[src/rtl/ahb_slave_port_mux.sv]
// Per-slave AHB port multiplexer: routes the granted master's address phase to the slave,
// tracks the data-phase owner, and parks a stranded next transfer in a one-entry defer buffer.
module ahb_slave_port_mux #(
    parameter int NO_OF_MASTERS = 4,
    parameter int ADDR_WIDTH    = 32,
    parameter int DATA_WIDTH    = 32,
    parameter int ID_W          = $clog2(NO_OF_MASTERS)
) (
    input  logic                               hclk,
    input  logic                               hreset,
    input  logic [NO_OF_MASTERS-1:0]           grant,
    input  logic [NO_OF_MASTERS-1:0]           req,
    input  logic [NO_OF_MASTERS*ADDR_WIDTH-1:0] m_haddr,
    input  logic [NO_OF_MASTERS*2-1:0]         m_htrans,
    input  logic [NO_OF_MASTERS-1:0]           m_hwrite,
    input  logic [NO_OF_MASTERS-1:0]           m_hmastlock,
    input  logic [NO_OF_MASTERS*3-1:0]         m_hsize,
    input  logic [NO_OF_MASTERS*3-1:0]         m_hburst,
    input  logic [NO_OF_MASTERS*4-1:0]         m_hprot,
    input  logic [NO_OF_MASTERS*DATA_WIDTH-1:0] m_hwdata,
    output logic [NO_OF_MASTERS-1:0]           m_hready,
    output logic [NO_OF_MASTERS-1:0]           m_hresp,
    output logic [DATA_WIDTH-1:0]              m_hrdata,
    output logic                               s_hsel,
    output logic [ADDR_WIDTH-1:0]              s_haddr,
    output logic [1:0]                         s_htrans,
    output logic                               s_hwrite,
    output logic [2:0]                         s_hsize,
    output logic [2:0]                         s_hburst,
    output logic [3:0]                         s_hprot,
    output logic                               s_hmastlock,
    output logic [DATA_WIDTH-1:0]              s_hwdata,
    output logic                               s_hreadyin,
    input  logic                               s_hreadyout,
    input  logic                               s_hresp,
    input  logic [DATA_WIDTH-1:0]              s_hrdata,
    output logic [ID_W-1:0]                    data_owner,
    output logic                               data_active,
    output logic                               defer_active
);

    // Handshake: an address phase is taken by the slave on a clock edge where
    // s_hsel & s_htrans[1] & s_hreadyin are all high; a data phase completes on
    // an edge where s_hreadyout is high. A master advances only when its m_hready is high.

    typedef enum logic [1:0] {
        ST_IDLE  = 2'd0,
        ST_DATA  = 2'd1,
        ST_DEFER = 2'd2
    } state_t;

    state_t                  state_q, state_d;
    logic [ID_W-1:0]         owner_q, owner_d;
    logic [ID_W-1:0]         def_m_q, def_m_d;
    logic [ADDR_WIDTH-1:0]   buf_addr_q, buf_addr_d;
    logic [1:0]              buf_trans_q, buf_trans_d;
    logic                    buf_write_q, buf_write_d;
    logic [2:0]              buf_size_q, buf_size_d;
    logic [2:0]              buf_burst_q, buf_burst_d;
    logic [3:0]              buf_prot_q, buf_prot_d;
    logic                    buf_lock_q, buf_lock_d;

    logic [ADDR_WIDTH-1:0]   mst_addr  [NO_OF_MASTERS];
    logic [1:0]              mst_trans [NO_OF_MASTERS];
    logic [2:0]              mst_size  [NO_OF_MASTERS];
    logic [2:0]              mst_burst [NO_OF_MASTERS];
    logic [3:0]              mst_prot  [NO_OF_MASTERS];
    logic [DATA_WIDTH-1:0]   mst_wdata [NO_OF_MASTERS];

    logic [ID_W-1:0]         g_idx;
    logic                    g_any;
    logic                    accept;
    logic                    defer_cond;

    genvar gi;
    generate
        for (gi = 0; gi < NO_OF_MASTERS; gi++) begin : g_unpack
            assign mst_addr[gi]  = m_haddr[gi*ADDR_WIDTH +: ADDR_WIDTH];
            assign mst_trans[gi] = m_htrans[gi*2 +: 2];
            assign mst_size[gi]  = m_hsize[gi*3 +: 3];
            assign mst_burst[gi] = m_hburst[gi*3 +: 3];
            assign mst_prot[gi]  = m_hprot[gi*4 +: 4];
            assign mst_wdata[gi] = m_hwdata[gi*DATA_WIDTH +: DATA_WIDTH];
        end
    endgenerate

    // Descending scan so the lowest set grant bit wins if the arbiter ever glitches multi-hot.
    always_comb begin
        g_idx = '0;
        g_any = 1'b0;
        for (int i = NO_OF_MASTERS - 1; i >= 0; i--) begin
            if (grant[i]) begin
                g_idx = ID_W'(i);
                g_any = 1'b1;
            end
        end
    end

    always_comb begin
        s_hsel      = 1'b0;
        s_haddr     = '0;
        s_htrans    = 2'b00;
        s_hwrite    = 1'b0;
        s_hsize     = 3'b000;
        s_hburst    = 3'b000;
        s_hprot     = 4'b0000;
        s_hmastlock = 1'b0;
        if (!hreset) begin
            if (state_q == ST_DEFER) begin
                s_hsel      = 1'b1;
                s_haddr     = buf_addr_q;
                s_htrans    = buf_trans_q;
                s_hwrite    = buf_write_q;
                s_hsize     = buf_size_q;
                s_hburst    = buf_burst_q;
                s_hprot     = buf_prot_q;
                s_hmastlock = buf_lock_q;
            end else if (g_any) begin
                s_hsel      = 1'b1;
                s_haddr     = mst_addr[g_idx];
                s_htrans    = mst_trans[g_idx];
                s_hwrite    = m_hwrite[g_idx];
                s_hsize     = mst_size[g_idx];
                s_hburst    = mst_burst[g_idx];
                s_hprot     = mst_prot[g_idx];
                s_hmastlock = m_hmastlock[g_idx];
            end
        end
    end

    assign s_hreadyin = (state_q == ST_DATA) ? s_hreadyout : 1'b1;
    assign accept     = s_hsel & s_htrans[1] & s_hreadyin;

    // Owner already sampled hready high and moved on, but lost the grant: its next transfer would vanish.
    assign defer_cond = (state_q == ST_DATA) && s_hreadyout && mst_trans[owner_q][1]
                        && req[owner_q] && !grant[owner_q];

    always_comb begin
        state_d     = state_q;
        owner_d     = owner_q;
        def_m_d     = def_m_q;
        buf_addr_d  = buf_addr_q;
        buf_trans_d = buf_trans_q;
        buf_write_d = buf_write_q;
        buf_size_d  = buf_size_q;
        buf_burst_d = buf_burst_q;
        buf_prot_d  = buf_prot_q;
        buf_lock_d  = buf_lock_q;
        if (accept) begin
            state_d = ST_DATA;
            owner_d = (state_q == ST_DEFER) ? def_m_q : g_idx;
        end else if (state_q == ST_DATA && s_hreadyout) begin
            if (defer_cond) begin
                state_d     = ST_DEFER;
                def_m_d     = owner_q;
                buf_addr_d  = mst_addr[owner_q];
                buf_trans_d = mst_trans[owner_q];
                buf_write_d = m_hwrite[owner_q];
                buf_size_d  = mst_size[owner_q];
                buf_burst_d = mst_burst[owner_q];
                buf_prot_d  = mst_prot[owner_q];
                buf_lock_d  = m_hmastlock[owner_q];
            end else begin
                state_d = ST_IDLE;
            end
        end
    end

    always_comb begin
        m_hready = '1;
        m_hresp  = '0;
        for (int i = 0; i < NO_OF_MASTERS; i++) begin
            if (state_q == ST_DATA && owner_q == ID_W'(i)) begin
                m_hresp[i] = s_hresp;
            end
            if (hreset) begin
                m_hready[i] = 1'b1;
            end else if (state_q == ST_DEFER && def_m_q == ID_W'(i)) begin
                m_hready[i] = 1'b0;
            end else if (state_q == ST_DATA && owner_q == ID_W'(i)) begin
                m_hready[i] = s_hreadyout;
            end else if (g_any && g_idx == ID_W'(i)) begin
                m_hready[i] = (state_q == ST_DEFER) ? 1'b0 : s_hreadyin;
            end else if (req[i] && mst_trans[i][1]) begin
                m_hready[i] = 1'b0;
            end else begin
                m_hready[i] = 1'b1;
            end
        end
    end

    assign s_hwdata     = (state_q == ST_DATA) ? mst_wdata[owner_q] : '0;
    assign m_hrdata     = s_hrdata;
    assign data_owner   = owner_q;
    assign data_active  = (state_q == ST_DATA);
    assign defer_active = (state_q == ST_DEFER);

    always_ff @(posedge hclk or posedge hreset) begin
        if (hreset) begin
            state_q     <= ST_IDLE;
            owner_q     <= '0;
            def_m_q     <= '0;
            buf_addr_q  <= '0;
            buf_trans_q <= 2'b00;
            buf_write_q <= 1'b0;
            buf_size_q  <= 3'b000;
            buf_burst_q <= 3'b000;
            buf_prot_q  <= 4'b0000;
            buf_lock_q  <= 1'b0;
        end else begin
            state_q     <= state_d;
            owner_q     <= owner_d;
            def_m_q     <= def_m_d;
            buf_addr_q  <= buf_addr_d;
            buf_trans_q <= buf_trans_d;
            buf_write_q <= buf_write_d;
            buf_size_q  <= buf_size_d;
            buf_burst_q <= buf_burst_d;
            buf_prot_q  <= buf_prot_d;
            buf_lock_q  <= buf_lock_d;
        end
    end

endmodule
[config.mk]
export PLATFORM = ihp-sg13g2
export DESIGN_NAME = ahb_slave_port_mux
export DESIGN_NICKNAME = d
export VERILOG_FILES = /design/src/rtl/ahb_slave_port_mux.sv
export SDC_FILE = /design/constraint.sdc
export NUM_CORES = 1
export LEC_CHECK = 0
export BUFFER_PORTS_ARGS = -buffer_cell sg13g2_buf_2
export CELL_PAD_IN_SITES_DETAIL_PLACEMENT = 0
export CELL_PAD_IN_SITES_GLOBAL_PLACEMENT = 1
export CORE_ASPECT_RATIO = 0.5
export CORE_MARGIN = 22
export CORE_UTILIZATION = 25
export CTS_BUF_LIST = sg13g2_buf_4
export CTS_CLUSTER_SIZE = 5
export DETAILED_ROUTE_END_ITERATION = 8
export HOLD_SLACK_MARGIN = 0.02
export PLACE_DENSITY = 0.78
export SLEW_MARGIN = 10
export SYNTH_ARGS = -nofsm -noshare
export SYNTH_HDL_FRONTEND = slang
export SYNTH_SLANG_ARGS = --single-unit
[constraint.sdc]
create_clock -name hclk -period 1.2 [get_ports hclk]
set_input_delay 0 -clock hclk [delete_from_list [all_inputs] [get_ports hclk]]
set_output_delay 0 -clock hclk [all_outputs]
set_load 0.02 [all_outputs]
Word-level counts from Yosys, hierarchy flattened
Cells that the tools add are included.
Word-level totals
  bits in registers: 52
  input port bits: 356
  output and inout bits: 124
  word-level logic and storage cells: 164
Operators by class
  magnitude comparators: 4
  eq/ne operators: 11
  muxes and demuxes: 108
  bitwise operators: 5
  reductions and logical operators: 26
Operators by type and width (count)
  $mux 32: 10
  $bmux 32 s2: 3
  $mux 1: 45
  $mux 3: 14
  $mux 2: 15
  $mux 4: 7
  $bmux 3 s2: 4
  $logic_and 1x1->1: 20
  $bmux 4 s2: 2
  $eq 2x2->1 const B: 7
  $bmux 1 s2: 6
  $bmux 2 s2: 2
  $eq 2x1->1 const B: 4
  $ge 3x3->1 const B: 2
  $logic_not 2->1: 3
  $lt 2x3->1 const B: 2
  $not 2->3: 2
  $reduce_and 3->1: 1
  $and 1x1->1: 2
  $reduce_bool 2->1: 1
  $logic_not 1->1: 1
  $not 1->1: 1

Depth between registers and ports, before layout
Gate-level depths: netlist of run 1.
  word-level depth: 15
  depth in mapped cells: 10
  mapped depth without buffers: 7

Worst setup path after synthesis of run 1
Ideal clock, no wire load.
  path kind: in2out
  from: in hreset
  to: out s_haddr[0]
  data arrival time: 1.469 ns
  setup slack: -0.269 ns
  cell stages on the path: 5
  cell sequence: inv_1 > nand2b_1 > buf_2 > buf_1 > o21ai_1
Between the ends
  cells in the longest elaborated chain, start to end: 1
RTL lines
  from (decl): RTL line 10  | input logic hreset,
  $mux 32: RTL line 108  | if (!hreset) begin
  to (decl): RTL line 25  | output logic [ADDR_WIDTH-1:0] s_haddr,
No other way between the ends.

Final worst setup path of run 1
  from: reg state_q[0]
  to: reg buf_addr_q[18]
Between the ends
  cells in the longest elaborated chain, start to end: 7
  elaborated cells on any way between the ends: 15
  those cells by class: 2 x eq/ne; 5 x mux; 3 x bitwise; 5 x reduce/logical
RTL lines
  from (decl): RTL line 52  | state_t state_q, state_d;
  from (signal assigned): RTL line 211  | state_q <= state_d;
  $eq 2x2->1: RTL line 109  | if (state_q == ST_DEFER) begin
  $mux 1 or $mux 2 (tied branches): RTL line 109
  $mux 1 or $mux 2 (tied branches): RTL line 108
  $and 1x1->1 (2 in a row): RTL line 132  | assign accept = s_hsel & s_htrans[1] & s_hreadyin;
  $not 1->1 (no source line)
  $reduce_and 3->1 (no source line) *
  to (signal assigned): RTL line 214  | buf_addr_q <= buf_addr_d;
  to (decl): RTL line 55  | logic [ADDR_WIDTH-1:0] buf_addr_q, buf_addr_d;
Every way passes the cells marked *; elsewhere a longest branch is shown, timed or not.
A chain may end at the register's enable or synchronous reset.

==> results of run 1 <==
==> kinds of logic after synthesis <==
kind of cell / share of synthesized area (%)
compound gates: 11.8
buf+inv: 9.41
flops: 22.9
simple gates: 13.6
mux: 42.2
==> placed cells by master (no fill, tap or decap) <==
cell / count
nor2_1: 7
a21o_2: 1
and3_1: 1
nor4_2: 2
nor3_2: 2
dlygate4sd3_1: 32
nor2b_1: 5
nand2_1: 52
dfrbpq_2: 2
nand2_2: 2
nand3b_1: 7
mux2_1: 86
buf_16: 20
a22oi_1: 1
a21oi_2: 1
buf_1: 49
a221oi_1: 49
nor2b_2: 1
buf_2: 431
a21oi_1: 5
or2_1: 3
buf_8: 51
a21o_1: 2
dfrbpq_1: 50
nor3_1: 2
inv_2: 1
inv_8: 1
nand2b_1: 3
and2_1: 76
mux4_1: 78
and2_2: 5
inv_4: 2
nor4_1: 1
o21ai_1: 55
buf_4: 23
mux2_2: 8
inv_1: 9
nor2_2: 3
==> Yosys cell counts <==
cell type | count | area [µm²]
nor2_1 | 9 | 65.3
nand2_1 | 53 | 385
nor2b_1 | 6 | 54.4
nor2_2 | 1 | 10.9
nand2b_1 | 3 | 27.2
buf_8 | 5 | 118
a221oi_1 | 49 | 711
inv_8 | 1 | 18.1
a21oi_1 | 6 | 54.4
mux2_2 | 8 | 160
inv_1 | 7 | 38.1
nand3b_1 | 7 | 88.9
nor4_2 | 2 | 43.5
inv_4 | 1 | 10.9
nand2_2 | 1 | 10.9
a21o_1 | 2 | 25.4
a22oi_1 | 1 | 10.8
a21o_2 | 1 | 14.5
mux4_1 | 78 | 2970
o21ai_1 | 55 | 499
buf_1 | 67 | 486
or2_1 | 3 | 27.2
and2_1 | 81 | 735
and3_1 | 1 | 12.7
buf_2 | 15 | 136
buf_4 | 7 | 102
nor3_1 | 4 | 36.3
buf_16 | 3 | 136
nor4_1 | 1 | 10.9
dfrbpq_1 | 52 | 2550
mux2_1 | 86 | 1560
==> registers in the layout, summed over array words and instances (netlist names), 2 cells and up <==
name	flops
buf_trans_q	2
def_m_q	2
buf_burst_q	3
buf_size_q	3
data_owner	2
buf_addr_q	32
buf_prot_q	4
state_q	2
==> power breakdown <==
group          switching, µW  internal, µW
Combinational           3660          5790
Clock                    386           287
Sequential               313          3430
Total                   4360          9510
==> worst max-delay path: stages, from the launching register on <==
cell	delay [ps]
dfrbpq_2	220
inv_4	30
nand2_2	60
inv_8	30
or2_1	110
buf_1	80
a21o_2	140
o21ai_1	110
buf_2	130
buf_16	100
buf_16	80
mux2_2	170
==> metal layers <==
metal | share of wire (%) | global-route usage, %
Metal5 | 0.11 | 0
Metal3 | 38 | 12.8
Metal2 | 58 | 24.8
Metal4 | 3.9 | 0.318
==> stage by stage <==
step,setup WS [ps],hold slack (ps),std cells
floorplan,-89.0,55.9,616
detailed placement,-96.9,0.0799,1061
CTS,-175,47.2,1122
global placement,-64.7,0.0799,1061
finish,-175,73.5,1129
global route,-286,63.5,1129
==> layout make-up <==
cell class	instances	area (µm²)	area share (%)
multi-input combinational	458	7560	43.3
timing repair buffer	597	7100	40.7
sequential	52	2550	14.6
clock inverter	4	21.8	0.125
clock buffer	9	131	0.749
inverter	9	74.4	0.427
==> path summary, 6_finish.rpt <==
path / to / cells after the start / from / slack [ps]
worst max-delay path: buf_addr_q[18] / 11 / state_q[0] / -170
worst min-delay path: state_q[0] / 3 / s_hreadyout / 70
worst max register to register: buf_addr_q[18] / 11 / state_q[0] / -170
worst min register to register: buf_trans_q[1] / 1 / buf_trans_q[1] / 310
max in group asynchronous: buf_addr_q[21] / 4 / hreset / 580
min in group asynchronous: buf_addr_q[20] / 2 / hreset / 80
==> timing repair <==
action / 4_1_cts / 5_1_grt
hold buffers: 32 / 0
pin swaps: 50 / 16
gates resized for setup: 92 / 44
setup endpoints to repair: 135 / 135
setup buffers: 17 / 7
hold endpoints to repair: 32 / 0
==> impl_metrics.csv, run 1 <==
group,metric,value,unit
place,dp_hpwl,41400,µm
clocking,root_buffer,"buf_4",
finish,drive_gt1_share,49.2,%
floorplan,die_y,193,µm
finish,design_area,0.0174,mm²
synthesis,synth-seq-area-share,22.9,%
timing,tightestPinTransition,250,ps
grt,grt_pass1_wl,66600,µm
power_and_ir_drop,p_leak,1.81,µW
grt,grt_pass1_vias,7574,
timing,tns,-13490,ps
power_and_ir_drop,pwr_density_cell,795,mW/mm²
timing,max_slew_margin,90.0,%
floorplan,core-area,0.0439,mm²
timing,min_period,1370,ps
clocking,cts_made_buffers,9,
floorplan,io_pins,480,
setup_path,startpoint_type,"flop",
finish,area_delta_synth_final,57.0,%
clocking,clkTransAtPathRegs,50,ps
synthesis,ys_seq_elements,52,
finish,n_antenna_cell,0,
clocking,cts_tree,"done",
clocking,clk_latency,230,ps
floorplan,dieArea,0.0660,mm²
floorplan,initial_core_util,25.3,%
setup_path,arrival,1490,ps
place,placed_cell_area,0.0153,mm²
outcome,outcome,"finished with violations",
floorplan,taps,0,
synthesis,syn-instance-count,616,
setup_path,crit_type,"flop to flop",
synthesis,yosysUniqueCellTypes,31,
detailed_routing,wl_metal2,28700,µm
job,cap_violations,0,
place,place.gp.congestion,0.717,
detailed_routing,num_vias,7336,
detailed_routing,route.detailed.drc,0,
timing,finalCritPeriodShare,115,%
detailed_routing,vias_per_cell,6.50,
synthesis,netlist_area,0.0111,mm²
detailed_routing,drt-total-wl,49300,µm
finish,fin_util,39.7,%
grt,grt_overflow_total,0,
clocking,cts_buffer_depth,2,
grt,grt_use_total,9.11,%
timing,rsz0062_at_grt,"true",
timing,drv_fanout,0,
synthesis,yosys_warnings,1,
detailed_routing,dr_wl_metal3,18600,µm
finish,num-fill-cells,2730,
floorplan,chipWidth,342,µm
setup_path,endpoint_kind,"flop",
finish,nets,1483,
clocking,htreeDepth,3,
grt,antenna_found_initial,0,
detailed_routing,post_drt_wl_per_cell,43.6,µm
timing,hold_violations,0,
synthesis,syn_nets,972,
place,io_buffers,415,
setup_path,worstPathRequired,1310,ps
timing,max_freq,727,MHz
setup_path,cp_max_fo,7,
power_and_ir_drop,fin_total_pwr,13900,µW
detailed_routing,ant_nets,0,
outcome,violations,"negative setup slack",
floorplan,fp-row-count,39,
min_path,hold_path.class,"input pin to flop",
synthesis,avgSynthCellArea,18.0,µm²
power_and_ir_drop,ir_drop,14.0,mV
timing,fin_ws,-175,ps
detailed_routing,dr_wl_metal4,1930,µm
timing,drv_slew,0,
timing,setup_violations,118,
timing,finClkSkew,8.93,ps
grt,grt_max_degree,9,
detailed_routing,drtIter0Drc,566,
clocking,cts.sinks,52,
detailed_routing,first_pass_iters,5,
Note: power is estimated with default switching activity, not from simulation.
==> inputs of run 2 (changes only) <==
- CORE_MARGIN: 22 -> 20
- PLACE_DENSITY: 0.78 -> 0.76
- clock period: 1.2 -> 1.32 ns (I/O delays scaled with it)
==> impl_metrics.csv, run 2 (synthesis results as in run 1) <==
group,metric,value,unit
setup_path,cp_max_fo,8,
setup_path,regToRegSetupSlack,-30,ps
setup_path,crit_path_end,"buf_write_q",
floorplan,dieArea,0.0639,mm²
place,place.gp.congestion,0.543,
floorplan,fp-row-count,38,
setup_path,reg2reg_depth,11,
detailed_routing,ant_nets,0,
timing,fin_ws,-29.7,ps
timing,tightestPinTransition,246,ps
finish,drive_gt1_share,47.4,%
timing,hold_ws,52.0,ps
clocking,clkTransAtPathRegs,50,ps
clocking,root_buffer,"buf_4",
detailed_routing,route.detailed.drc,0,
detailed_routing,num_vias,7117,
setup_path,reg2reg_to,"buf_write_q",
detailed_routing,drtIter0Drc,540,
grt,grt_pass1_wl,65000,µm
finish,nets,1468,
timing,finalCritPeriodShare,102,%
outcome,outcome,"finished with violations",
floorplan,core-area,0.0427,mm²
power_and_ir_drop,seqPwrFrac,29.9,%
floorplan,die_y,189,µm
grt,grt_overflow_total,0,
detailed_routing,first_pass_iters,7,
detailed_routing,vias_per_cell,6.39,
grt,antenna_found_initial,0,
finish,num-fill-cells,2701,
place,io_buffers,415,
finish,mostFrequentLayoutCell,"buf_2",
power_and_ir_drop,p_leak,1.77,µW
finish,n_antenna_cell,0,
timing,max_freq,741,MHz
min_path,hold_path.class,"input pin to asynchronous set/reset pin",
timing,hold_violations,0,
timing,max_slew_margin,90.2,%
place,dp_hpwl,39700,µm
timing,drv_fanout,0,
timing,setup_violations,30,
clocking,cts.sinks,52,
grt,grt_pass1_vias,7470,
setup_path,arrival,1460,ps
power_and_ir_drop,p_sw,3700,µW
power_and_ir_drop,pwr_density_cell,687,mW/mm²
finish,reg_top3,"buf_addr_q (32), buf_prot_q (4)",
clocking,cts_buffer_depth,2,
timing,drv_slew,0,
power_and_ir_drop,clkPwrFrac,5.4,%
timing,min_period,1350,ps
setup_path,endpoint_kind,"flop",
outcome,violations,"negative setup slack",
finish,area_delta_synth_final,48.6,%
setup_path,crit_type,"flop to flop",
finish,top_register,"buf_addr_q",
floorplan,taps,0,
grt,grt_max_degree,9,
clocking,htreeDepth,3,
detailed_routing,drt-total-wl,46800,µm
setup_path,reg2reg_from,"state_q[0]",
clocking,cts_tree,"done",
job,cap_violations,0,
floorplan,io_pins,480,
setup_path,crit_start,"state_q[0]",
setup_path,worstPathRequired,1430,ps
grt,grt_use_total,9.07,%
clocking,cts_made_buffers,9,
power_and_ir_drop,p_int,7640,µW
floorplan,initial_core_util,26.0,%
detailed_routing,post_drt_wl_per_cell,42.0,µm
setup_path,startpoint_type,"flop",
clocking,clk_latency,230,ps
power_and_ir_drop,swShare,32.6,%
power_and_ir_drop,fin_total_pwr,11300,µW
timing,finClkSkew,6.16,ps
finish,largest_reg_flops,32,
power_and_ir_drop,p_comb_share,64.7,%
power_and_ir_drop,ir_drop,7.10,mV
floorplan,chipWidth,338,µm
finish,final_cell_mix,"buf_2 (437), mux2_1 (86), and2_1 (80)",
timing,rsz0062_at_grt,"true",
## run 2: cell type report
class	instances	area, µm²	share of cell area [%]
timing repair buffer	582	6190	37.5
clock buffer	9	131	0.791
inverter	9	68.9	0.418
multi-input combinational	458	7550	45.7
clock inverter	4	21.8	0.132
sequential	52	2550	15.5
## run 2: per-stage QoR
step | instance area (µm²) | utilization [%] | setup slack [ps] | TNS, ps | std cells
after detailed placement | 15100 | 35.2 | -33.7 | -419 | 1054
after floorplan | 11100 | - | 31.0 | 0 | 616
after global placement | 15100 | 35.2 | -7.97 | -87.8 | 1054
after CTS | 16000 | 37.4 | 1.41 | 0 | 1105
final | 16500 | 38.6 | -29.7 | -285 | 1114
after global routing | 16500 | 38.6 | -85.3 | -3880 | 1114
## run 2: critical path: stages, from the launching register on
cell and delay, ps:
dfrbpq_2 210, inv_4 30, nand2_2 70, inv_8 30
or2_1 110, buf_1 70, a21o_2 130, o21ai_1 110
buf_2 130, buf_16 90, buf_8 80, mux2_2 170
## run 2: worst min-delay path by stage
stage | startpoint | to | slack, ps
after global placement | s_hrdata[0] | m_hrdata[0] | 0.08
after detailed placement | s_hrdata[0] | m_hrdata[0] | 0.08
after global routing | hreset | data_owner[1] | 40
after CTS | hreset | data_owner[1] | 40
final | hreset | data_owner[1] | 50
after floorplan | hreset | s_hsel | 60
## run 2: power groups by stage
stage	clock (µW)	sequential, µW	combinational (µW)
floorplan	0	3330	4760
global placement	0	3420	6650
detailed placement	0	3410	6750
CTS	637	3400	7050
global route	691	3460	7720
finish	614	3400	7340
## run 2: what timing repair did
item,4_1_cts,5_1_grt
endpoints found under the hold margin,32,0
endpoints found under the setup margin,102,112
setup buffers,6,11
hold buffers,32,0
gates resized for setup,44,55
pin swaps,11,36
## run 2: metal layers
metal   vias up  track usage (%)  share of wire, %  wire, µm
Metal5        -           0.0970              0.28       133
Metal4        4            0.398               3.7      1720
Metal3      221             11.9                35     16400
Metal2     3454             25.3                61     28500
Metal1     3438                -                 -         -
